The PDK used here is IHP SG13G2 with a modified .lib file: the timing, capacitance and power values were changed, while the .lef, .gds and wire RC files are unchanged. All results below are for the modified .lib, and differ from what the original PDK gives.

--- src/rtl/apsk_frame_scheduler.sv ---
// Per-frame sequencer for the APSK modulator: a fixed-length header packet, then a payload
// packet. Modulator controls are only retargeted while the modulator is drained.
module apsk_frame_scheduler #(
  parameter int unsigned DATA_WIDTH            = 32,
  parameter int unsigned HEADER_WORDS          = 3,
  parameter int unsigned HEADER_BPS            = 1,
  parameter int unsigned BITS_PER_SYMBOL_WIDTH = 4,
  parameter int unsigned LENGTH_WIDTH          = 16
) (
  input  logic                             aclk,
  input  logic                             reset,
  input  logic [31:0]                      descriptor_tdata,
  input  logic                             descriptor_tvalid,
  output logic                             descriptor_tready,
  input  logic [DATA_WIDTH-1:0]            header_in_tdata,
  input  logic                             header_in_tvalid,
  output logic                             header_in_tready,
  input  logic [DATA_WIDTH-1:0]            payload_in_tdata,
  input  logic                             payload_in_tlast,
  input  logic                             payload_in_tvalid,
  output logic                             payload_in_tready,
  output logic [DATA_WIDTH-1:0]            mod_tdata,
  output logic                             mod_tlast,
  output logic                             mod_tvalid,
  input  logic                             mod_tready,
  input  logic                             mod_done,
  output logic [BITS_PER_SYMBOL_WIDTH-1:0] bits_per_symbol,
  output logic                             offset_symbol_enable,
  output logic                             busy,
  output logic                             err_short,
  output logic                             err_long,
  output logic                             err_desc,
  output logic [15:0]                      frame_count
);
  localparam int unsigned HDR_CNT_W = 8;
  localparam int unsigned BPSW      = BITS_PER_SYMBOL_WIDTH;
  localparam logic [BPSW-1:0]      HDR_BPS  = BPSW'(HEADER_BPS);
  localparam logic [HDR_CNT_W-1:0] HDR_LAST = HDR_CNT_W'(HEADER_WORDS - 1);

  typedef enum logic [2:0] {
    IDLE, HEADER, WAIT_HDR, PAYLOAD, DISCARD, WAIT_PAY
  } state_t;

  state_t                  state_q, state_d;
  logic [HDR_CNT_W-1:0]    hdr_cnt_q, hdr_cnt_d;
  logic [LENGTH_WIDTH-1:0] pay_cnt_q, pay_cnt_d;
  logic [LENGTH_WIDTH-1:0] len_q, len_d;
  logic [BPSW-1:0]         pbps_q, pbps_d;
  logic                    pofs_q, pofs_d;
  logic [BPSW-1:0]         bps_q, bps_d;
  logic                    ofs_q, ofs_d;
  logic                    err_short_q, err_short_d;
  logic                    err_long_q, err_long_d;
  logic                    err_desc_q, err_desc_d;
  logic [15:0]             frame_count_q, frame_count_d;
  logic                    done_flag_q, done_flag_d;

  logic [3:0]  desc_bps;
  logic        desc_ofs;
  logic [15:0] desc_len;
  logic        desc_bad;
  logic        pay_at_len;
  logic        unused_desc_bits;

  assign desc_bps   = descriptor_tdata[27:24];
  assign desc_ofs   = descriptor_tdata[20];
  assign desc_len   = descriptor_tdata[15:0];
  assign desc_bad   = (desc_bps == 4'd0) || (desc_bps > 4'd8) || (desc_len == 16'd0);
  assign pay_at_len = (pay_cnt_q == (len_q - LENGTH_WIDTH'(1)));
  assign unused_desc_bits = ^{descriptor_tdata[31:28], descriptor_tdata[23:21],
                              descriptor_tdata[19:16]};

  // Next-state and zero-latency stream steering
  always_comb begin
    state_d           = state_q;
    hdr_cnt_d         = hdr_cnt_q;
    pay_cnt_d         = pay_cnt_q;
    len_d             = len_q;
    pbps_d            = pbps_q;
    pofs_d            = pofs_q;
    bps_d             = bps_q;
    ofs_d             = ofs_q;
    err_short_d       = err_short_q;
    err_long_d        = err_long_q;
    err_desc_d        = err_desc_q;
    frame_count_d     = frame_count_q;
    done_flag_d       = done_flag_q;
    descriptor_tready = 1'b0;
    header_in_tready  = 1'b0;
    payload_in_tready = 1'b0;
    mod_tdata         = '0;
    mod_tlast         = 1'b0;
    mod_tvalid        = 1'b0;

    case (state_q)
      IDLE: begin
        descriptor_tready = 1'b1;
        if (descriptor_tvalid) begin
          if (desc_bad) begin
            err_desc_d = 1'b1;
          end else begin
            pbps_d    = BPSW'(desc_bps);
            pofs_d    = desc_ofs;
            len_d     = LENGTH_WIDTH'(desc_len);
            bps_d     = HDR_BPS;
            ofs_d     = 1'b0;
            hdr_cnt_d = '0;
            state_d   = HEADER;
          end
        end
      end
      HEADER: begin
        mod_tdata        = header_in_tdata;
        mod_tvalid       = header_in_tvalid;
        mod_tlast        = (hdr_cnt_q == HDR_LAST);
        header_in_tready = mod_tready;
        if (header_in_tvalid && mod_tready) begin
          hdr_cnt_d = hdr_cnt_q + HDR_CNT_W'(1);
          if (hdr_cnt_q == HDR_LAST) begin
            state_d = WAIT_HDR;
          end
        end
      end
      WAIT_HDR: begin
        if (mod_done) begin
          bps_d     = pbps_q;
          ofs_d     = pofs_q;
          pay_cnt_d = '0;
          state_d   = PAYLOAD;
        end
      end
      PAYLOAD: begin
        mod_tdata         = payload_in_tdata;
        mod_tvalid        = payload_in_tvalid;
        mod_tlast         = payload_in_tlast || pay_at_len;
        payload_in_tready = mod_tready;
        if (payload_in_tvalid && mod_tready) begin
          pay_cnt_d = pay_cnt_q + LENGTH_WIDTH'(1);
          if (pay_at_len) begin
            if (!payload_in_tlast) begin
              err_long_d = 1'b1;
              state_d    = DISCARD;
            end else begin
              state_d = WAIT_PAY;
            end
          end else if (payload_in_tlast) begin
            err_short_d = 1'b1;
            state_d     = WAIT_PAY;
          end
        end
      end
      DISCARD: begin
        // The modulator may finish the truncated segment before the source ends its packet
        payload_in_tready = 1'b1;
        if (mod_done) begin
          done_flag_d = 1'b1;
        end
        if (payload_in_tvalid && payload_in_tlast) begin
          state_d = WAIT_PAY;
        end
      end
      WAIT_PAY: begin
        if (mod_done || done_flag_q) begin
          frame_count_d = frame_count_q + 16'd1;
          bps_d         = HDR_BPS;
          ofs_d         = 1'b0;
          done_flag_d   = 1'b0;
          state_d       = IDLE;
        end
      end
      default: state_d = IDLE;
    endcase

    if (reset) begin
      descriptor_tready = 1'b0;
      header_in_tready  = 1'b0;
      payload_in_tready = 1'b0;
      mod_tvalid        = 1'b0;
    end
  end

  // State and control registers
  always_ff @(posedge aclk) begin
    if (reset) begin
      state_q       <= IDLE;
      hdr_cnt_q     <= '0;
      pay_cnt_q     <= '0;
      len_q         <= '0;
      pbps_q        <= '0;
      pofs_q        <= 1'b0;
      bps_q         <= HDR_BPS;
      ofs_q         <= 1'b0;
      err_short_q   <= 1'b0;
      err_long_q    <= 1'b0;
      err_desc_q    <= 1'b0;
      frame_count_q <= '0;
      done_flag_q   <= 1'b0;
    end else begin
      state_q       <= state_d;
      hdr_cnt_q     <= hdr_cnt_d;
      pay_cnt_q     <= pay_cnt_d;
      len_q         <= len_d;
      pbps_q        <= pbps_d;
      pofs_q        <= pofs_d;
      bps_q         <= bps_d;
      ofs_q         <= ofs_d;
      err_short_q   <= err_short_d;
      err_long_q    <= err_long_d;
      err_desc_q    <= err_desc_d;
      frame_count_q <= frame_count_d;
      done_flag_q   <= done_flag_d;
    end
  end

  assign bits_per_symbol      = bps_q;
  assign offset_symbol_enable = ofs_q;
  assign busy                 = (state_q != IDLE);
  assign err_short            = err_short_q;
  assign err_long             = err_long_q;
  assign err_desc             = err_desc_q;
  assign frame_count          = frame_count_q;

endmodule
--- config.mk ---
export PLATFORM = ihp-sg13g2
export DESIGN_NAME = apsk_frame_scheduler
export DESIGN_NICKNAME = d
export VERILOG_FILES = /design/src/rtl/apsk_frame_scheduler.sv
export SDC_FILE = /design/constraint.sdc
export NUM_CORES = 1
export LEC_CHECK = 0
export BUFFER_PORTS_ARGS = -buffer_cell sg13g2_buf_2
export CORE_MARGIN = 35
export CORE_UTILIZATION = 53
export DETAILED_ROUTE_END_ITERATION = 7
export LIB_FILES = /design/modified/sg13g2_stdcell_typ_1p20V_25C.lib
export PLACE_DENSITY = 0.87
export SETUP_SLACK_MARGIN = 0.2
export SLEW_MARGIN = 40
export SYNTH_ARGS = -nofsm -noshare
export SYNTH_HDL_FRONTEND = slang
export SYNTH_SLANG_ARGS = --single-unit
--- constraint.sdc ---
create_clock -name aclk -period 2 [get_ports aclk]
set_input_delay 0.6 -clock aclk [delete_from_list [all_inputs] [get_ports aclk]]
set_output_delay 0.6 -clock aclk [all_outputs]
set_load 0.02 [all_outputs]
--- ihp-sg13g2_excerpts/config.mk ---
# Excerpt of ihp-sg13g2/config.mk
# A value set with ?= is a default, which the design's own settings replace.
export DONT_USE_CELLS += \
sg13g2_lgcp_1 \
sg13g2_sighold \
sg13g2_slgcp_1 \
sg13g2_dfrbp_2
export IO_PLACER_V ?= Metal2
export IO_PLACER_H ?= Metal3
export MIN_ROUTING_LAYER    ?= Metal2
export MAX_ROUTING_LAYER    ?= Metal5
--- ihp-sg13g2_excerpts/tech.lef ---
# Excerpt of ihp-sg13g2/lef/sg13g2_tech.lef
LAYER Metal2
  TYPE ROUTING ;
  DIRECTION VERTICAL ;
  PITCH 0.48 ;
  WIDTH 0.20 ;
END Metal2
LAYER Metal3
  TYPE ROUTING ;
  DIRECTION HORIZONTAL ;
  PITCH 0.42 ;
  WIDTH 0.20 ;
END Metal3
LAYER Metal4
  TYPE ROUTING ;
  DIRECTION VERTICAL ;
  PITCH 0.48 ;
  WIDTH 0.20 ;
END Metal4
LAYER Metal5
  TYPE ROUTING ;
  DIRECTION HORIZONTAL ;
  PITCH 0.42 ;
  WIDTH 0.20 ;
END Metal5
# Excerpt of ihp-sg13g2/lef/sg13g2_stdcell.lef
SITE CoreSite
  CLASS CORE ;
  SIZE 0.48 BY 3.78 ;
END CoreSite
--- ihp-sg13g2_excerpts/setRC.tcl ---
# Excerpt of ihp-sg13g2/setRC.tcl
# kohm/um and pF/um, for estimates until the routed wires are extracted.
set_layer_rc -layer Metal2 -resistance 2.53519E-03 -capacitance 1.69121E-04
set_layer_rc -layer Metal3 -resistance 1.54329E-03 -capacitance 1.82832E-04
set_layer_rc -layer Metal4 -resistance 6.31424E-04 -capacitance 1.66454E-04
set_layer_rc -layer Metal5 -resistance 6.84051E-04 -capacitance 8.57431E-05
set_wire_rc -signal -resistance 2.07259E-03 -capacitance 1.73072E-04
set_wire_rc -clock -resistance 2.48603E-03 -capacitance 1.44812E-04
--- ihp-sg13g2_excerpts/modified/cells.lib ---
/* Modified .lib (not the original IHP SG13G2 values) */
/* Excerpt of the modified library that the flow read. It holds, for a selection of cell families,
   the type with the most total area after synthesis of the first run. It also covers part of the
   worst setup path after layout of the first run. Some of that path's arcs have their delay table,
   with only the index points near the path's slews and loads. Where several tables fit an arc's
   edges, the slowest sets its delay; tables that set no delay on this path are left out. Further
   tables are examples, with their first few index points only. Everything else is left out. */
/* /design/modified/sg13g2_stdcell_typ_1p20V_25C.lib (modified) */
library (sg13g2_stdcell_typ_1p20V_25C) {
  delay_model : table_lookup;
  capacitive_load_unit (1,pf);
  leakage_power_unit : "1pW";
  time_unit : "1ns";
  voltage_unit : "1V";
  input_threshold_pct_fall : 50;
  input_threshold_pct_rise : 50;
  nom_voltage : 1.2;
  output_threshold_pct_fall : 50;
  output_threshold_pct_rise : 50;
  slew_lower_threshold_pct_fall : 20;
  slew_lower_threshold_pct_rise : 20;
  slew_upper_threshold_pct_fall : 80;
  slew_upper_threshold_pct_rise : 80;
  power_lut_template (POWER_7x7ds1) {
    variable_1 : input_transition_time;
    variable_2 : total_output_net_capacitance;
  }
  lu_table_template (TIMING_DELAY_7x7ds1) {
    variable_1 : input_net_transition;
    variable_2 : total_output_net_capacitance;
  }
  power_lut_template (passive_POWER_7x1ds1) {
    variable_1 : input_transition_time;
  }
  cell (sg13g2_a22oi_1) {
    area : 10.8486;
    cell_leakage_power : 269.398;
    pin (Y) {
      direction : "output";
      function : "!((A1*A2)+(B1*B2))";
      timing () {
        related_pin : "A1";
        timing_sense : negative_unate;
        timing_type : combinational;
        cell_rise (TIMING_DELAY_7x7ds1) {
          index_1 ("0.0186, 0.0966");
          index_2 ("0.001, 0.0234, 0.039");
          values ( \
            "0.0427195, 0.146585, 0.217835", \
            "0.0648021, 0.172896, 0.244442" \
          );
        }
      }
    }
    pin (A1) {
      direction : "input";
      capacitance : 0.00332086;
    }
    pin (A2) {
      direction : "input";
      capacitance : 0.00331239;
    }
    pin (B1) {
      direction : "input";
      capacitance : 0.00325052;
    }
    pin (B2) {
      direction : "input";
      capacitance : 0.00322647;
    }
  }
  cell (sg13g2_and2_1) {
    area : 9.072;
    cell_leakage_power : 383.932;
    pin (X) {
      direction : "output";
      function : "(A*B)";
    }
    pin (A) {
      direction : "input";
      capacitance : 0.00193235;
    }
    pin (B) {
      direction : "input";
      capacitance : 0.00192745;
    }
  }
  cell (sg13g2_and3_2) {
    area : 12.7008;
    pin (X) {
      direction : "output";
      function : "(A*B*C)";
      timing () {
        related_pin : "C";
        timing_sense : positive_unate;
        timing_type : combinational;
        cell_rise (TIMING_DELAY_7x7ds1) {
          index_1 ("0.0186, 0.0966");
          index_2 ("0.001, 0.0468");
          values ( \
            "0.0875077, 0.149745", \
            "0.108523, 0.170954" \
          );
        }
      }
    }
    pin (A) {
      direction : "input";
      capacitance : 0.00194139;
    }
    pin (B) {
      direction : "input";
      capacitance : 0.00191821;
    }
    pin (C) {
      direction : "input";
      capacitance : 0.00192116;
    }
  }
  cell (sg13g2_buf_1) {
    area : 7.2576;
    cell_leakage_power : 270.277;
    pin (X) {
      direction : "output";
      function : "A";
    }
    pin (A) {
      direction : "input";
      capacitance : 0.00212759;
    }
  }
  cell (sg13g2_buf_8) {
    area : 23.5872;
    pin (X) {
      direction : "output";
      function : "A";
      timing () {
        related_pin : "A";
        timing_sense : positive_unate;
        timing_type : combinational;
        cell_rise (TIMING_DELAY_7x7ds1) {
          index_1 ("0.0186, 0.0966");
          index_2 ("0.001, 0.1872");
          values ( \
            "0.06034, 0.139008", \
            "0.101173, 0.181111" \
          );
        }
      }
    }
    pin (A) {
      direction : "input";
      capacitance : 0.00805183;
    }
  }
  cell (sg13g2_dfrbpq_1) {
    area : 48.9888;
    cell_leakage_power : 1480.5;
    pin (Q) {
      direction : "output";
      function : "IQ";
    }
    pin (CLK) {
      direction : "input";
      capacitance : 0.00213265;
      internal_power () {
        rise_power (passive_POWER_7x1ds1) {
          index_1 ("0.0186, 0.0966");
          values ( \
            "0.0175644, 0.0169502" \
          );
        }
      }
    }
    pin (D) {
      direction : "input";
      capacitance : 0.00109311;
    }
    pin (RESET_B) {
      direction : "input";
      capacitance : 0.00391673;
    }
    ff (IQ,IQN) {
      clear : "RESET_B'";
      clocked_on : "CLK";
      next_state : "D";
    }
  }
  cell (sg13g2_dfrbpq_2) {
    area : 50.8032;
    pin (Q) {
      direction : "output";
      function : "IQ";
      timing () {
        related_pin : "CLK";
        timing_sense : non_unate;
        timing_type : rising_edge;
        cell_fall (TIMING_DELAY_7x7ds1) {
          index_1 ("0.0186, 0.0966");
          index_2 ("0.001, 0.0468");
          values ( \
            "0.176804, 0.242919", \
            "0.216635, 0.282674" \
          );
        }
      }
    }
    pin (CLK) {
      direction : "input";
      capacitance : 0.00213988;
    }
    pin (D) {
      direction : "input";
      capacitance : 0.00109593;
    }
    pin (RESET_B) {
      direction : "input";
      capacitance : 0.00395065;
    }
    ff (IQ,IQN) {
      clear : "RESET_B'";
      clocked_on : "CLK";
      next_state : "D";
    }
  }
  cell (sg13g2_inv_1) {
    area : 5.4432;
    cell_leakage_power : 101.435;
    pin (Y) {
      direction : "output";
      function : "!(A)";
      timing () {
        related_pin : "A";
        timing_sense : negative_unate;
        timing_type : combinational;
        cell_rise (TIMING_DELAY_7x7ds1) {
          index_1 ("0.0186, 0.0966");
          index_2 ("0.001, 0.0234, 0.039");
          values ( \
            "0.0137783, 0.0568809, 0.0858518", \
            "0.0266884, 0.0853439, 0.115469" \
          );
        }
      }
    }
    pin (A) {
      direction : "input";
      capacitance : 0.00226529;
    }
  }
  cell (sg13g2_mux2_1) {
    area : 18.144;
    cell_leakage_power : 596.14;
    pin (X) {
      direction : "output";
      function : "(!S*A0)+(S*A1)";
      timing () {
        related_pin : "S";
        timing_sense : positive_unate;
        timing_type : combinational;
        when : "(!A0 * A1)";
        cell_fall (TIMING_DELAY_7x7ds1) {
          index_1 ("0.0186, 0.0966");
          index_2 ("0.001, 0.0234");
          values ( \
            "0.0822556, 0.132318", \
            "0.105427, 0.155663" \
          );
        }
      }
    }
    pin (A0) {
      direction : "input";
      capacitance : 0.00208541;
    }
    pin (A1) {
      direction : "input";
      capacitance : 0.00216346;
    }
    pin (S) {
      direction : "input";
      capacitance : 0.00378773;
    }
  }
  cell (sg13g2_nand2_1) {
    area : 7.2576;
    cell_leakage_power : 180.365;
    pin (Y) {
      direction : "output";
      function : "!(A*B)";
      internal_power () {
        related_pin : "B";
        rise_power (POWER_7x7ds1) {
          index_1 ("0.0186, 0.0966");
          index_2 ("0.001, 0.0234, 0.039");
          values ( \
            "0.00335676, 0.00361065, 0.00356818", \
            "0.00309425, 0.0033764, 0.00338534" \
          );
        }
      }
    }
    pin (A) {
      direction : "input";
      capacitance : 0.00242418;
    }
    pin (B) {
      direction : "input";
      capacitance : 0.00250162;
    }
  }
  cell (sg13g2_nand4_1) {
    area : 10.8864;
    pin (Y) {
      direction : "output";
      function : "!(A*B*C*D)";
      timing () {
        related_pin : "A";
        timing_sense : negative_unate;
        timing_type : combinational;
        cell_fall (TIMING_DELAY_7x7ds1) {
          index_1 ("0.0186, 0.0966");
          index_2 ("0.001, 0.0234");
          values ( \
            "0.0434281, 0.17952", \
            "0.0632957, 0.204821" \
          );
        }
      }
    }
    pin (A) {
      direction : "input";
      capacitance : 0.00241167;
    }
    pin (B) {
      direction : "input";
      capacitance : 0.00252869;
    }
    pin (C) {
      direction : "input";
      capacitance : 0.00254442;
    }
    pin (D) {
      direction : "input";
      capacitance : 0.00251945;
    }
  }
  cell (sg13g2_nor2_1) {
    area : 7.2576;
    cell_leakage_power : 160.872;
    pin (Y) {
      direction : "output";
      function : "!(A+B)";
      internal_power () {
        related_pin : "B";
        rise_power (POWER_7x7ds1) {
          index_1 ("0.0186, 0.0966");
          index_2 ("0.001, 0.0234");
          values ( \
            "0.00257644, 0.00305833", \
            "0.00248022, 0.00276618" \
          );
        }
      }
    }
    pin (A) {
      direction : "input";
      capacitance : 0.00240214;
    }
    pin (B) {
      direction : "input";
      capacitance : 0.00230606;
    }
  }
  cell (sg13g2_nor4_2) {
    area : 21.7728;
    pin (Y) {
      direction : "output";
      function : "!(A+B+C+D)";
      timing () {
        related_pin : "A";
        timing_sense : negative_unate;
        timing_type : combinational;
        cell_rise (TIMING_DELAY_7x7ds1) {
          index_1 ("0.0186, 0.0966, 0.174");
          index_2 ("0.001, 0.0468");
          values ( \
            "0.121212, 0.420864", \
            "0.148959, 0.449211", \
            "0.167112, 0.470503" \
          );
        }
      }
    }
    pin (A) {
      direction : "input";
      capacitance : 0.00454952;
    }
    pin (B) {
      direction : "input";
      capacitance : 0.00451656;
    }
    pin (C) {
      direction : "input";
      capacitance : 0.00448093;
    }
    pin (D) {
      direction : "input";
      capacitance : 0.00437184;
    }
  }
  cell (sg13g2_o21ai_1) {
    area : 9.072;
    cell_leakage_power : 276.075;
    pin (Y) {
      direction : "output";
      function : "!((A1+A2)*B1)";
      timing () {
        related_pin : "B1";
        timing_sense : negative_unate;
        timing_type : combinational;
        when : "(!A1 * A2)";
        cell_rise (TIMING_DELAY_7x7ds1) {
          index_1 ("0.0186, 0.0966");
          index_2 ("0.001, 0.0234, 0.039");
          values ( \
            "0.0225417, 0.0893222, 0.13429", \
            "0.0429931, 0.12664, 0.172586" \
          );
        }
      }
    }
    pin (A1) {
      direction : "input";
      capacitance : 0.00262981;
    }
    pin (A2) {
      direction : "input";
      capacitance : 0.00260567;
    }
    pin (B1) {
      direction : "input";
      capacitance : 0.00250351;
    }
  }
  cell (sg13g2_or2_1) {
    area : 9.072;
    cell_leakage_power : 193.024;
    pin (X) {
      direction : "output";
      function : "(A+B)";
      timing () {
        related_pin : "A";
        timing_sense : positive_unate;
        timing_type : combinational;
        cell_rise (TIMING_DELAY_7x7ds1) {
          index_1 ("0.0186, 0.0966, 0.174");
          index_2 ("0.001, 0.0234");
          values ( \
            "0.0428387, 0.0929792", \
            "0.0710831, 0.121621", \
            "0.0892977, 0.140497" \
          );
        }
      }
    }
    pin (A) {
      direction : "input";
      capacitance : 0.00254281;
    }
    pin (B) {
      direction : "input";
      capacitance : 0.00236603;
    }
  }
  cell (sg13g2_tiehi) {
    area : 7.2576;
    cell_leakage_power : 150.972;
    pin (L_HI) {
      direction : "output";
      function : "1";
    }
  }
  cell (sg13g2_xor2_1) {
    area : 14.5152;
    cell_leakage_power : 487.917;
    pin (X) {
      direction : "output";
      function : "(A^B)";
      timing () {
        related_pin : "A";
        timing_sense : non_unate;
        timing_type : combinational;
        cell_rise (TIMING_DELAY_7x7ds1) {
          index_1 ("0.0186, 0.0966");
          index_2 ("0.001, 0.0234");
          values ( \
            "0.0434574, 0.141094", \
            "0.0646313, 0.165588" \
          );
        }
      }
    }
    pin (A) {
      direction : "input";
      capacitance : 0.00465367;
    }
    pin (B) {
      direction : "input";
      capacitance : 0.00415984;
    }
  }
}
(results with the modified .lib)
; After elaboration in Yosys (flattened, before gate mapping)
; Cells that the tools add are included.
; W data, S select, Z words.
[word_totals]
ff_bits = 73
out_inout_bits = 62
elab_cells = 104
[classes]
n_addsub = 4
order_cmp = 1
n_eq_ne = 17
n_mux = 41
bitwise = 3
n_reduce_logical = 25
[op_table]
columns = operator, count
row1 = $pmux W32 S2, 1
row2 = $add A16 B1 Y16 const B, 2
row3 = $mux W16, 2
row4 = $pmux W16 S2, 1
row5 = $mux W3, 10
row6 = $mux W8, 3
row7 = $ne A2 B2 Y1 const B, 9
row8 = $pmux W3 S6, 1
row9 = $eq A16 B16 Y1, 1
row10 = $logic_not A16 Y1, 1
row11 = $mux W4, 4
row12 = $pmux W8 S2, 1
row13 = $sub A16 B1 Y16 const B, 1
row14 = $mux W1, 12
row15 = $pmux W4 S3, 1
row16 = $reduce_and A3 Y1, 4
row17 = $reduce_and A4 Y1, 3
row18 = $reduce_and A9 Y1, 1
row19 = $add A8 B1 Y8 const B, 1
row20 = $eq A8 B2 Y1 const B, 1
row21 = $pmux W1 S2, 4
row22 = $eq A3 B2 Y1 const B, 2
row23 = $eq A3 B3 Y1 const B, 2
row24 = $reduce_bool A2 Y1, 3
row25 = other kinds (12), 20

; Longest topological paths before layout
; Gate-level depths: netlist of the first run.
[logic_depth]
depth_word = 6
mapped_depth = 10
mapped_depth_nobuf = 7

; Least setup slack after synthesis of the first run
; No wires, ideal clock.
[synth_path]
kind = reg-to-output
startpoint = register len_q[1]
endpoint = output mod_tlast
arrival_time_ps = 1130
required_ps = 1400
path_slack_ps = 270
path_stages_with_launch = 10
path_buffers = 2
cell_sequence = dfrbpq_1 -> buf_16 -> nor4_2 -> and3_1 -> mux2_1 -> a221oi_1 -> and3_1 -> buf_8 -> nand3_1 -> nand2_1
[synth_via]
elab_chain_cells = 4
[synth_rtl]
columns = item, line_no
row1 = from (decl), 47  ; logic [LENGTH_WIDTH-1:0] len_q, len_d;
row2 = from (signal assigned), 202  ; len_q <= len_d;
row3 = $sub A16 B1 Y16, 69  ; assign pay_at_len = (pay_cnt_q == (len_q - LENGTH_WIDTH'(1)));
row4 = $eq A16 B16 Y1, 69
row5 = $logic_or A1 B1 Y1, 135  ; mod_tlast = payload_in_tlast || pay_at_len;
row6 = $pmux W1 S2, 95  ; case (state_q)
row7 = to (decl), 23  ; output logic mod_tlast,
; No other way between the ends.

; Worst setup path after layout of the first run
[layout_path]
startpoint = register len_q[3]
endpoint = register err_long_q (netlist: err_long)
[layout_via]
elab_chain_cells = 3
[layout_rtl]
columns = item, line_no
row1 = $sub A16 B1 Y16, 69
row2 = $eq A16 B16 Y1, 69
row3 = $reduce_and A4 Y1 (no source line), n/a
row4 = to (signal assigned), 208  ; err_long_q <= err_long_d;
row5 = to (decl), 53  ; logic err_long_q, err_long_d;
; No other way between the ends.
; A chain may end at the register's enable or synchronous reset.

; Cells and area after synthesis of the first run, for the excerpt's cell types
[synth_cell_usage]
columns = cell, count, area_um2
row1 = dfrbpq_1, 73, 3576.2
row2 = nand2_1, 72, 522.5
row3 = nor2_1, 58, 420.9
row4 = a22oi_1, 38, 412.2
row5 = xor2_1, 23, 333.8
row6 = inv_1, 51, 277.6
row7 = nand4_1, 16, 174.2
row8 = buf_1, 23, 166.9
row9 = buf_8, 7, 165.1
row10 = mux2_1, 9, 163.3
row11 = and2_1, 14, 127.0
row12 = o21ai_1, 10, 90.7
row13 = nor4_2, 3, 65.3
row14 = or2_1, 5, 45.4
row15 = tiehi, 1, 7.3
row16 = types not in the excerpt (19), 177, 1945.0
row17 = all cells, 580, 8493.6

; Worst setup path after layout of the first run, arc by arc
; Loads are pin plus wire capacitance. Wire resistance can move a delay away from a plain table lookup.
[layout_launch]
kind = reg-to-reg
launch_clock_arrival_ns = 0.3569
[layout_path_arcs]
columns = cell, pins, edges, wire_delay_in_ns, in_slew_ns, output_load_pF, cell_delay_ns
row1 = dfrbpq_2, CLK to Q, rise to fall, 0.0000, 0.0344, 0.0163, 0.2069
row2 = nor4_2, A to Y, fall to rise, 0.0002, 0.0401, 0.0079, 0.1738
row3 = buf_2, A to X, rise to rise, 0.0001, 0.1396, 0.0171, 0.1427
row4 = nand4_1, A to Y, rise to fall, 0.0003, 0.0527, 0.0062, 0.0842
row5 = mux2_1, S to X, fall to fall, 0.0001, 0.0849, 0.0067, 0.1147
row6 = nor3_2, C to Y, fall to rise, 0.0001, 0.0338, 0.0026, 0.0634
row7 = and3_2, C to X, rise to rise, 0.0000, 0.0616, 0.0113, 0.1131
row8 = buf_1, A to X, rise to rise, 0.0002, 0.0344, 0.0042, 0.0712
row9 = buf_1, A to X, rise to rise, 0.0000, 0.0296, 0.0063, 0.0755
row10 = buf_1, A to X, rise to rise, 0.0001, 0.0377, 0.0068, 0.0807
row11 = buf_1, A to X, rise to rise, 0.0001, 0.0399, 0.0085, 0.0871
row12 = buf_1, A to X, rise to rise, 0.0002, 0.0471, 0.0091, 0.0925
row13 = buf_1, A to X, rise to rise, 0.0002, 0.0500, 0.0068, 0.0865
row14 = buf_1, A to X, rise to rise, 0.0001, 0.0405, 0.0062, 0.0802
row15 = buf_1, A to X, rise to rise, 0.0001, 0.0376, 0.0068, 0.0808
row16 = buf_1, A to X, rise to rise, 0.0001, 0.0400, 0.0067, 0.0817
row17 = buf_2, A to X, rise to rise, 0.0001, 0.0398, 0.0096, 0.0858
row18 = buf_8, A to X, rise to rise, 0.0001, 0.0339, 0.0237, 0.0779
row19 = nand4_1, B to Y, rise to fall, 0.0003, 0.0275, 0.0038, 0.0736
row20 = o21ai_1, B1 to Y, fall to rise, 0.0000, 0.0807, 0.0020, 0.0425
[layout_capture]
arrival_time_ns = 2.2738
required_ns = 2.2227
path_slack_ns = -0.0510

(results with the modified .lib)
==> results of run 1 <==
==> flip-flops by register name, indices dropped and copies added, names as in the netlist <==
register / flops
frame_count: 16
pofs_q: 1
done_flag_q: 1
len_q: 16
err_short: 1
state_q: 3
pbps_q: 4
offset_symbol_enable: 1
hdr_cnt_q: 8
bits_per_symbol: 4
err_desc: 1
pay_cnt_q: 16
err_long: 1
==> synth_stat cells <==
| cell type | count | area (um^2) |
|---|---|---|
| a21oi_1 | 43 | 390.1 |
| nor2b_1 | 10 | 90.72 |
| a221oi_1 | 4 | 58.06 |
| xor2_1 | 23 | 333.8 |
| a22oi_1 | 38 | 412.2 |
| buf_1 | 23 | 166.9 |
| nand3_1 | 20 | 181.4 |
| tiehi | 1 | 7.258 |
| and3_1 | 5 | 63.50 |
| nor2_2 | 2 | 21.77 |
| and4_1 | 6 | 87.09 |
| and2_1 | 14 | 127.0 |
| or4_1 | 2 | 29.03 |
| xnor2_1 | 22 | 319.3 |
| dfrbpq_1 | 73 | 3576 |
| nor3_2 | 2 | 32.66 |
| nor3_1 | 13 | 117.9 |
| nor4_1 | 12 | 130.6 |
| nand2b_1 | 10 | 90.72 |
| mux2_1 | 9 | 163.3 |
| or3_1 | 2 | 25.40 |
| buf_2 | 10 | 90.72 |
| nand2_1 | 72 | 522.5 |
| nor4_2 | 3 | 65.32 |
| or2_1 | 5 | 45.36 |
| a21o_1 | 2 | 25.40 |
| nand3b_1 | 8 | 101.6 |
| inv_1 | 51 | 277.6 |
| buf_8 | 7 | 165.1 |
| nand4_1 | 16 | 174.2 |
| buf_16 | 1 | 45.36 |
| buf_4 | 3 | 43.55 |
| nor2_1 | 58 | 420.9 |
| o21ai_1 | 10 | 90.72 |
==> what timing repair did <==
action	CTS	global route
endpoints found under the hold margin	0	0
setup endpoints to repair	35	35
pin swaps	9	23
setup buffers	11	14
hold buffers	0	0
gates resized for setup	45	65
==> cell type report <==
cell class              instances  area [um^2]
clock buffers                  17        391.9
clock inverters                 7        38.10
fillers                       611         3665
inverters                      51        284.9
multi-input cells             411         4148
flip-flops and latches         73         3594
tie cells                      73        529.8
repair buffers                213         2618
==> worst paths after layout <==
check	end	cells after the start
max	err_long	19
min	err_long	2
max reg2reg	err_long	19
min reg2reg	err_long	2
==> metrics by stage <==
step / setup WS (ns) / instances / hold slack [ns] / area [um^2]
2_1_floorplan: 0.2701 / 652 / 0.2626 / 9018
3_3_place_gp: 0.1883 / 796 / 0.2650 / 10150
3_5_place_dp: 0.1408 / 796 / 0.2757 / 10150
4_1_cts: -0.03177 / 831 / 0.2919 / 10900
5_1_grt: -0.1651 / 845 / 0.3025 / 11600
6_report: -0.05103 / 845 / 0.2877 / 11600
==> placed cells by master (no fill, tap or decap), types with 12 or more instances in the layout <==
master and n:
a21oi_1 43, nor4_1 12, nand4_1 16, buf_2 128, xnor2_1 22, inv_1 54
dfrbpq_1 63, nand2_1 71, nor2_1 56, buf_8 53, tiehi 73, and2_1 12
a22oi_1 38, xor2_1 23, buf_1 41, nor3_1 12, nand3_1 20
==> cell families after synthesis <==
kind of cell / synth area share [%]
and+or+nand+nor: 27.41
DFF: 42.10
other: 0.08545
AOI/OAI and AO/OA: 11.50
buffers and inverters: 9.292
xor gates and xnor gates: 7.690
muxes: 1.923
==> per-layer routing <==
metal / global-route usage, % / routed length [um] / part of all wire (%) / vias up
Metal5: 0 / 23 / 0.093 / -
Metal4: 0.03319 / 1106 / 4.5 / 6
Metal3: 12.82 / 11350 / 46 / 225
Metal2: 17.50 / 12170 / 49 / 2361
Metal1: - / - / - / 2466
==> tightest hold or removal path, cell delays in order, from the launching register on <==
cell	delay, ns
dfrbpq_1	0.19
inv_1	0.02
o21ai_1	0.04
==> power by group <==
part | switching [W] | internal (W)
clock network | 0.000343 | 0.000751
registers | 0.0000259 | 0.00322
logic | 0.000387 | 0.000508
==> results.json, run 1 <==
{
  "status": "complete, but fails checks",
  "violations": "max-fanout violations, negative setup slack",
  "rsz0062_at_grt": "true",
  "clkLatencyLatePin_ns": 0.36,
  "end_kind": "register",
  "drv_fanout": 1,
  "clk_pin_slew_ns": 0.03,
  "ys_warn_count": 1,
  "max_stage_delay_ns": 0.21,
  "max_slew_margin_pct": 85.89,
  "path_max_fanout": 5,
  "dieArea_um2": 38650,
  "place.gp.congestion": 0.6219,
  "power_density_nw_per_um2": 451.6,
  "hold_viol_final": 0,
  "ir_worst_vdd_v": 0.009666,
  "cpMostUsedCell": "buf_1",
  "synth_seq_area_share_pct": 42.10,
  "drcViolationCount": 0,
  "p_leak_nw": 836.6,
  "path_cells": "nor4_2, buf_2, nand4_1, mux2_1, nor3_2, and3_2, buf_1, buf_1, buf_1, buf_1, buf_1, buf_1, buf_1, buf_1, buf_1, buf_2, buf_8, nand4_1, o21ai_1",
  "path_delay_family": "buffers and inverters",
  "cts.htree.levels": 4,
  "die_h_um": 196.6,
  "hp-class": "reg -> reg",
  "timing.final.ws_setup_ns": -0.05103,
  "r2r_setup_slack_ns": -0.05,
  "port_buffers": 154,
  "grt_usage_pct": 7.479,
  "cts_tree": "done",
  "overflow": 0,
  "num_rows": 32,
  "startpoint_type": "register",
  "fmax_mhz": 487.6,
  "io_pins": 166,
  "cp.arrival_ns": 2.27,
  "grt_max_degree": 17,
  "drt_first_pass_iters": 4,
  "postRouteWirelength_mm": 24.64,
  "crit_path_start": "len_q[3]",
  "period_share_pct": 102.6,
  "post-route-util_pct": 76.00,
  "wl_per_cell_um": 29.16,
  "finClkSkew_ns": 0.01392,
  "grt_pass1_vias": 4703,
  "critPathBufInv": 12,
  "die_w_um": 196.6,
  "cp_slowest_cell": "dfrbpq_2",
  "core_area_um2": 15270,
  "drtAntennaViolNets": 0,
  "tightest_slew_ns": 0.3538,
  "numCtsBuffers": 17,
  "path_class": "reg -> reg",
  "antenna_found_initial": 0,
  "vias": 5058,
  "max_cap_violations": 0,
  "clockBufferDepth": 2,
  "total_power_w": 0.005241,
  "nets": 944,
  "clock-sinks": 73,
  "min_from": "err_long",
  "diodes": 0,
  "first_iter_violations": 313,
  "grt_pass1_wl_mm": 33.03,
  "cts_root_buffer": "buf_4",
  "syn_area_per_cell_um2": 14.65,
  "synth_cells": 580,
  "syn-cell-area_um2": 8495,
  "r2r-start": "len_q[3]",
  "cp.required_ns": 2.22,
  "via_per_inst": 5.986,
  "initial_core_util_pct": 55.63,
  "syn2layout_area_growth_pct": 36.61,
  "dpl.hpwl_mm": 18.71,
  "drive_gt1_share_pct": 25.80,
  "yosysUniqueCellTypes": 34,
  "min_period_ns": 2.051,
  "tns_ns": -0.1026,
  "taps": 0,
  "ys_seq_elements": 73,
  "drv_slew": 0,
  "setup_viol": 3
}
Power figures use the tool's default switching activity.
==> inputs of run 2 (changes only) <==
--- a/config.mk
+++ b/config.mk
@@ -10,7 +10,7 @@
 export CORE_UTILIZATION = 53
 export DETAILED_ROUTE_END_ITERATION = 7
 export LIB_FILES = /design/modified/sg13g2_stdcell_typ_1p20V_25C.lib
-export PLACE_DENSITY = 0.87
+export PLACE_DENSITY = 0.94
 export SETUP_SLACK_MARGIN = 0.2
 export SLEW_MARGIN = 40
 export SYNTH_ARGS = -nofsm -noshare
(results with the modified .lib)
==> run 2 against run 1 <==
  * Critical endpoint is now mod_tlast
  * First-iteration DRC count rose by 51%
  * The run still ends with max-fanout violations, negative setup slack unresolved
  * Worst setup slack got worse by 0.052 ns
  * Design area rose by 1.6%
  * Sequential power barely moved
  * Critical path type is now reg -> out
  * Highest routed layer is now Metal4
  * Total power rose by 2.1%
  * Via count rose by 6.6%
  * Global-route usage rose by 0.28 points
==> results.json, run 2 (synthesized netlist as in run 1, its figures left out) <==
{
  "cts.htree.levels": 4,
  "worstHoldPathCells": 2,
  "violations": "max-fanout violations, negative setup slack",
  "status": "complete, but fails checks",
  "setup_viol": 1,
  "wl_metal3_mm": 11.99,
  "diodes": 0,
  "path_class": "reg -> out",
  "hold_viol_final": 0,
  "drcViolationCount": 0,
  "dieArea_um2": 38650,
  "reg2regPathDepth": 17,
  "place.gp.congestion": 0.6441,
  "max_cap_violations": 0,
  "layout_common_cells": "buf_2 (122), tiehi (73), nand2_1 (70), dfrbpq_1 (64), buf_8 (61)",
  "first_iter_violations": 474,
  "grt_usage_pct": 7.758,
  "finClkSkew_ns": 0.01029,
  "rsz0062_at_grt": "true",
  "r2r-start": "state_q[1]",
  "dpl.hpwl_mm": 18.91,
  "startpoint_type": "register",
  "numCtsBuffers": 17,
  "ff_latch_area_um2": 3593,
  "overflow": 0,
  "taps": 0,
  "final_common_cell": "buf_2",
  "drv_fanout": 1,
  "timing.final.ws_setup_ns": -0.1032,
  "tns_ns": -0.1032,
  "path_max_fanout": 3,
  "hp-class": "reg -> reg",
  "postRouteWirelength_mm": 27.42,
  "die_h_um": 196.6,
  "clockBufferDepth": 2,
  "via_per_inst": 6.379,
  "multi_input_area_um2": 4175,
  "drive_gt1_share_pct": 26.63,
  "antenna_found_initial": 0,
  "die_w_um": 196.6,
  "cts_root_buffer": "buf_4",
  "power_density_nw_per_um2": 453.8,
  "cp.required_ns": 1.40,
  "drtAntennaViolNets": 0,
  "drv_slew": 0,
  "min_period_ns": 2.103,
  "clk_pin_slew_ns": 0.04,
  "nets": 944,
  "min_from": "pofs_q",
  "routed-wl-metal4_mm": 2.328,
  "end_kind": "primary output",
  "period_share_pct": 105.2,
  "clkLatencyLatePin_ns": 0.36,
  "num_rows": 32,
  "grt_pass1_vias": 4704,
  "initial_core_util_pct": 55.63,
  "fill_cells": 558,
  "ir_worst_vdd_v": 0.007125,
  "dpl_worst_slack_ns": 0.1937,
  "fmax_mhz": 475.5,
  "cts_tree": "done",
  "drt_first_pass_iters": 4,
  "wl_per_cell_um": 32.45,
  "clock-sinks": 73,
  "max_slew_margin_pct": 77.86,
  "hold_end": "pofs_q",
  "r2r_setup_slack_ns": 0.12,
  "port_buffers": 154,
  "grt_max_degree": 17,
  "core_area_um2": 15270,
  "p_leak_nw": 851.3,
  "grt_pass1_wl_mm": 34.32,
  "worstReg2RegEnd": "bits_per_symbol[0]",
  "vias": 5390,
  "syn2layout_area_growth_pct": 38.83,
  "cp.arrival_ns": 1.50,
  "tightest_slew_ns": 0.5550,
  "metal2Wirelength_mm": 13.10,
  "post-route-util_pct": 77.23,
  "io_pins": 166
}
==> run 2: cell count changes in the layout (fill, tap and decap cells not counted), moves of 3 or more <==
cell	previous run	this run
buf_8	53	61
nor2_1	56	53
buf_1	41	37
nor2_2	4	7
buf_2	128	122
==> run 2: worst max path at each step <==
stage | startpoint | endpoint | slack [ns] | cells after the start
after floorplan | len_q[1] | mod_tlast | 0.27 | 9
after global placement | len_q[1] | mod_tlast | 0.23 | 8
after detailed placement | len_q[1] | mod_tlast | 0.19 | 8
after CTS | len_q[0] | mod_tlast | -0.06 | 9
after global routing | len_q[7] | mod_tlast | -0.21 | 9
final | len_q[8] | mod_tlast | -0.10 | 9
==> run 2: critical path: stages (launching register included) <==
cell	delay, ns
dfrbpq_2	0.21
nor4_2	0.25
buf_1	0.14
nand4_1	0.09
xnor2_1	0.09
a221oi_1	0.07
and3_1	0.11
nand3_1	0.06
nand2_2	0.03
buf_8	0.08
==> run 2: stage by stage <==
| step | power, W | hold WS, ns | cell area, um^2 | cells |
|---|---|---|---|---|
| 2_1_floorplan | 0.003741 | 0.2626 | 9018 | 652 |
| 3_3_place_gp | 0.003916 | 0.2633 | 10140 | 794 |
| 3_5_place_dp | 0.003946 | 0.2754 | 10140 | 794 |
| 4_1_cts | 0.005126 | 0.2856 | 10920 | 830 |
| 5_1_grt | 0.005467 | 0.2976 | 11790 | 845 |
| 6_report | 0.005352 | 0.2850 | 11790 | 845 |
==> run 2: what timing repair did <==
| action | CTS | global route |
|---|---|---|
| hold buffers | 0 | 0 |
| setup buffers | 12 | 15 |
| gates resized for setup | 49 | 80 |
| setup endpoints to repair | 35 | 35 |
| pin swaps | 8 | 35 |
==> run 2: final cells by class <==
cell class | instances | share of cell area, %
Multi-Input combinational cell | 411 | 35.40
Clock buffer | 17 | 3.323
Sequential cell | 73 | 30.46
Timing Repair Buffer | 213 | 23.60
Clock inverter | 7 | 0.3231
Inverter | 51 | 2.400
Tie cell | 73 | 4.492
==> run 2: report_power, final <==
group / internal [W] / total (W) / switching, W
Sequential: 0.00322 / 0.00325 / 0.0000263
Combinational: 0.000565 / 0.000993 / 0.000428
Clock: 0.000752 / 0.00111 / 0.000358
Total: 0.00454 / 0.00535 / 0.000812
==> run 2: routing by layer <==
layer | vias to the layer above | share of wire, % | track usage, %
Metal1 | 2465 | - | -
Metal2 | 2556 | 48 | 18.34
Metal3 | 369 | 44 | 13.05
Metal4 | 0 | 8.5 | 0.1549
Metal5 | - | 0 | 0
==> inputs of run 3 (changes only) <==
--- a/config.mk
+++ b/config.mk
@@ -11,6 +11,7 @@
 export DETAILED_ROUTE_END_ITERATION = 7
 export LIB_FILES = /design/modified/sg13g2_stdcell_typ_1p20V_25C.lib
 export PLACE_DENSITY = 0.94
+export REMOVE_ABC_BUFFERS = 1
 export SETUP_SLACK_MARGIN = 0.2
 export SLEW_MARGIN = 40
 export SYNTH_ARGS = -nofsm -noshare
(results with the modified .lib)
==> run 3 against run 2 <==
  * Die area unchanged
  * Wire length down 13%
  * Sequential power hardly changed
  * Worst setup slack improved by 0.035 ns
  * Highest routed layer unchanged
  * Non-clock buffer count is 8 lower
  * The run still ends with max-fanout violations, negative setup slack unresolved
  * Flip-flop and latch count did not move
  * Clock skew is 0.0067 ns lower
  * Fmax is 1.7% higher
==> results.json, run 3 (synthesized netlist as in run 1, its figures left out) <==
{
  "grt_usage_pct": 7.465,
  "end_kind": "primary output",
  "antenna_found_initial": 0,
  "die_h_um": 196.6,
  "drt_first_pass_iters": 4,
  "dpl.hpwl_mm": 18.49,
  "finClkSkew_ns": 0.003613,
  "worstHoldPathCells": 2,
  "hold_viol_final": 0,
  "p_leak_nw": 865.9,
  "drtAntennaViolNets": 0,
  "dpl_cell_area_um2": 10130,
  "drv_fanout": 1,
  "nets": 936,
  "multi_input_area_um2": 4155,
  "violations": "max-fanout violations, negative setup slack",
  "status": "complete, but fails checks",
  "total_power_w": 0.005183,
  "overflow": 0,
  "grt_max_degree": 17,
  "fill_cells": 631,
  "fin_area_um2": 11320,
  "wl_per_cell_um": 28.35,
  "numCtsBuffers": 17,
  "dieArea_um2": 38650,
  "tightest_slew_ns": 0.4586,
  "path_max_fanout": 4,
  "instances_no_fill": 837,
  "cp.arrival_ns": 1.47,
  "pwr-share-clk_pct": 21.2,
  "max_slew_margin_pct": 81.71,
  "ff_latch_area_um2": 3593,
  "place.gp.congestion": 0.6207,
  "cts_tree": "done",
  "clock-sinks": 73,
  "cts_hold_buf": 0,
  "min_from": "pbps_q[3]",
  "cts.htree.levels": 4,
  "taps": 0,
  "grt_pass1_vias": 4528,
  "final_common_cell": "buf_2",
  "vias": 4971,
  "cts_root_buffer": "buf_4",
  "io_pins": 166,
  "r2r-start": "state_q[0]",
  "path_class": "reg -> out",
  "pwr-share-comb_pct": 16.1,
  "timing.final.ws_setup_ns": -0.06792,
  "startpoint_type": "register",
  "postRouteWirelength_mm": 23.73,
  "die_w_um": 196.6,
  "rsz0062_at_grt": "true",
  "drcViolationCount": 0,
  "r2r_setup_slack_ns": 0.56,
  "port_buffers": 154,
  "switching_share_pct": 14.47,
  "period_share_pct": 103.4,
  "p_seq_share_pct": 62.7,
  "drive_gt1_share_pct": 26.28,
  "grt_pass1_wl_mm": 33.16,
  "core_area_um2": 15270,
  "power_density_nw_per_um2": 458.0,
  "first_iter_violations": 293,
  "num_rows": 32,
  "dp_cells": 793,
  "diodes": 0,
  "p_sw_w": 0.0007499,
  "clk_pin_slew_ns": 0.03,
  "tns_ns": -0.06792,
  "p_int_w": 0.004433,
  "max_cap_violations": 0,
  "clockBufferDepth": 2,
  "holdWs_ns": 0.2903,
  "fmax_mhz": 483.6,
  "worstReg2RegEnd": "state_q[2]",
  "clkLatencyLatePin_ns": 0.35,
  "ir_worst_vdd_v": 0.007820,
  "syn2layout_area_growth_pct": 33.21,
  "initial_core_util_pct": 55.63,
  "drv_slew": 0,
  "hold_end": "pbps_q[3]",
  "via_per_inst": 5.939,
  "hp-class": "reg -> reg",
  "min_period_ns": 2.068,
  "layout_common_cells": "buf_2 (139), tiehi (73), nand2_1 (71), dfrbpq_1 (64), nor2_1 (54)",
  "cp.required_ns": 1.40,
  "setup_viol": 1,
  "reg2regPathDepth": 7
}
[run 3: how the worst max path moves through the flow]
| stage | start | to | slack [ns] | depth (start not counted) |
|---|---|---|---|---|
| after CTS | len_q[0] | mod_tlast | -0.05 | 9 |
| after global placement | len_q[1] | mod_tlast | 0.18 | 8 |
| final | len_q[2] | mod_tlast | -0.07 | 9 |
| after detailed placement | len_q[1] | mod_tlast | 0.14 | 8 |
| after floorplan | len_q[1] | mod_tlast | 0.37 | 7 |
| after global routing | len_q[0] | mod_tlast | -0.18 | 9 |
[run 3: what timing repair did]
action / 4_1_cts / 5_1_grt
setup buffers: 6 / 14
endpoints found under the setup margin: 35 / 35
pin swaps: 7 / 23
endpoints found under the hold margin: 0 / 0
resized for setup: 51 / 34
[run 3: per-layer routing]
layer,up-vias,routed length (um),track usage [%]
Metal5,-,0,0
Metal1,2446,-,-
Metal3,165,11260,12.44
Metal4,0,929,0
Metal2,2360,11540,17.94
[run 3: power by group through the flow]
stage | registers, W | logic, W | clock network, W
after floorplan | 0.00328 | 0.000399 | 0
after global routing | 0.00325 | 0.000884 | 0.00118
after global placement | 0.00327 | 0.000638 | 0
final | 0.00325 | 0.000835 | 0.00110
after CTS | 0.00325 | 0.000748 | 0.00112
after detailed placement | 0.00328 | 0.000665 | 0
[run 3: final cells by class]
cell class	count	area share [%]
clock buffers	17	3.463
tie cells	73	4.682
flip-flops and latches	73	31.75
inverters	51	2.533
clock inverters	7	0.3367
repair buffers	205	20.52
multi-input cells	411	36.72
[run 3: stage by stage]
| stage | util [%] | worst slack (ns) |
|---|---|---|
| 2_1_floorplan | - | 0.3681 |
| 3_3_place_gp | 66.33 | 0.1812 |
| 3_5_place_dp | 66.33 | 0.1372 |
| 4_1_cts | 71.86 | -0.04823 |
| 5_1_grt | 74.11 | -0.1770 |
| 6_report | 74.11 | -0.06792 |
[run 3: worst max-delay path, cell delays in order, from the launching register on]
cell and delay, ns:
dfrbpq_2 0.22, buf_8 0.09, or4_1 0.17, nor4_1 0.16, nor2b_1 0.07, a221oi_1 0.11, and3_2 0.12, nand3_1 0.06
nand2_2 0.03, buf_8 0.08
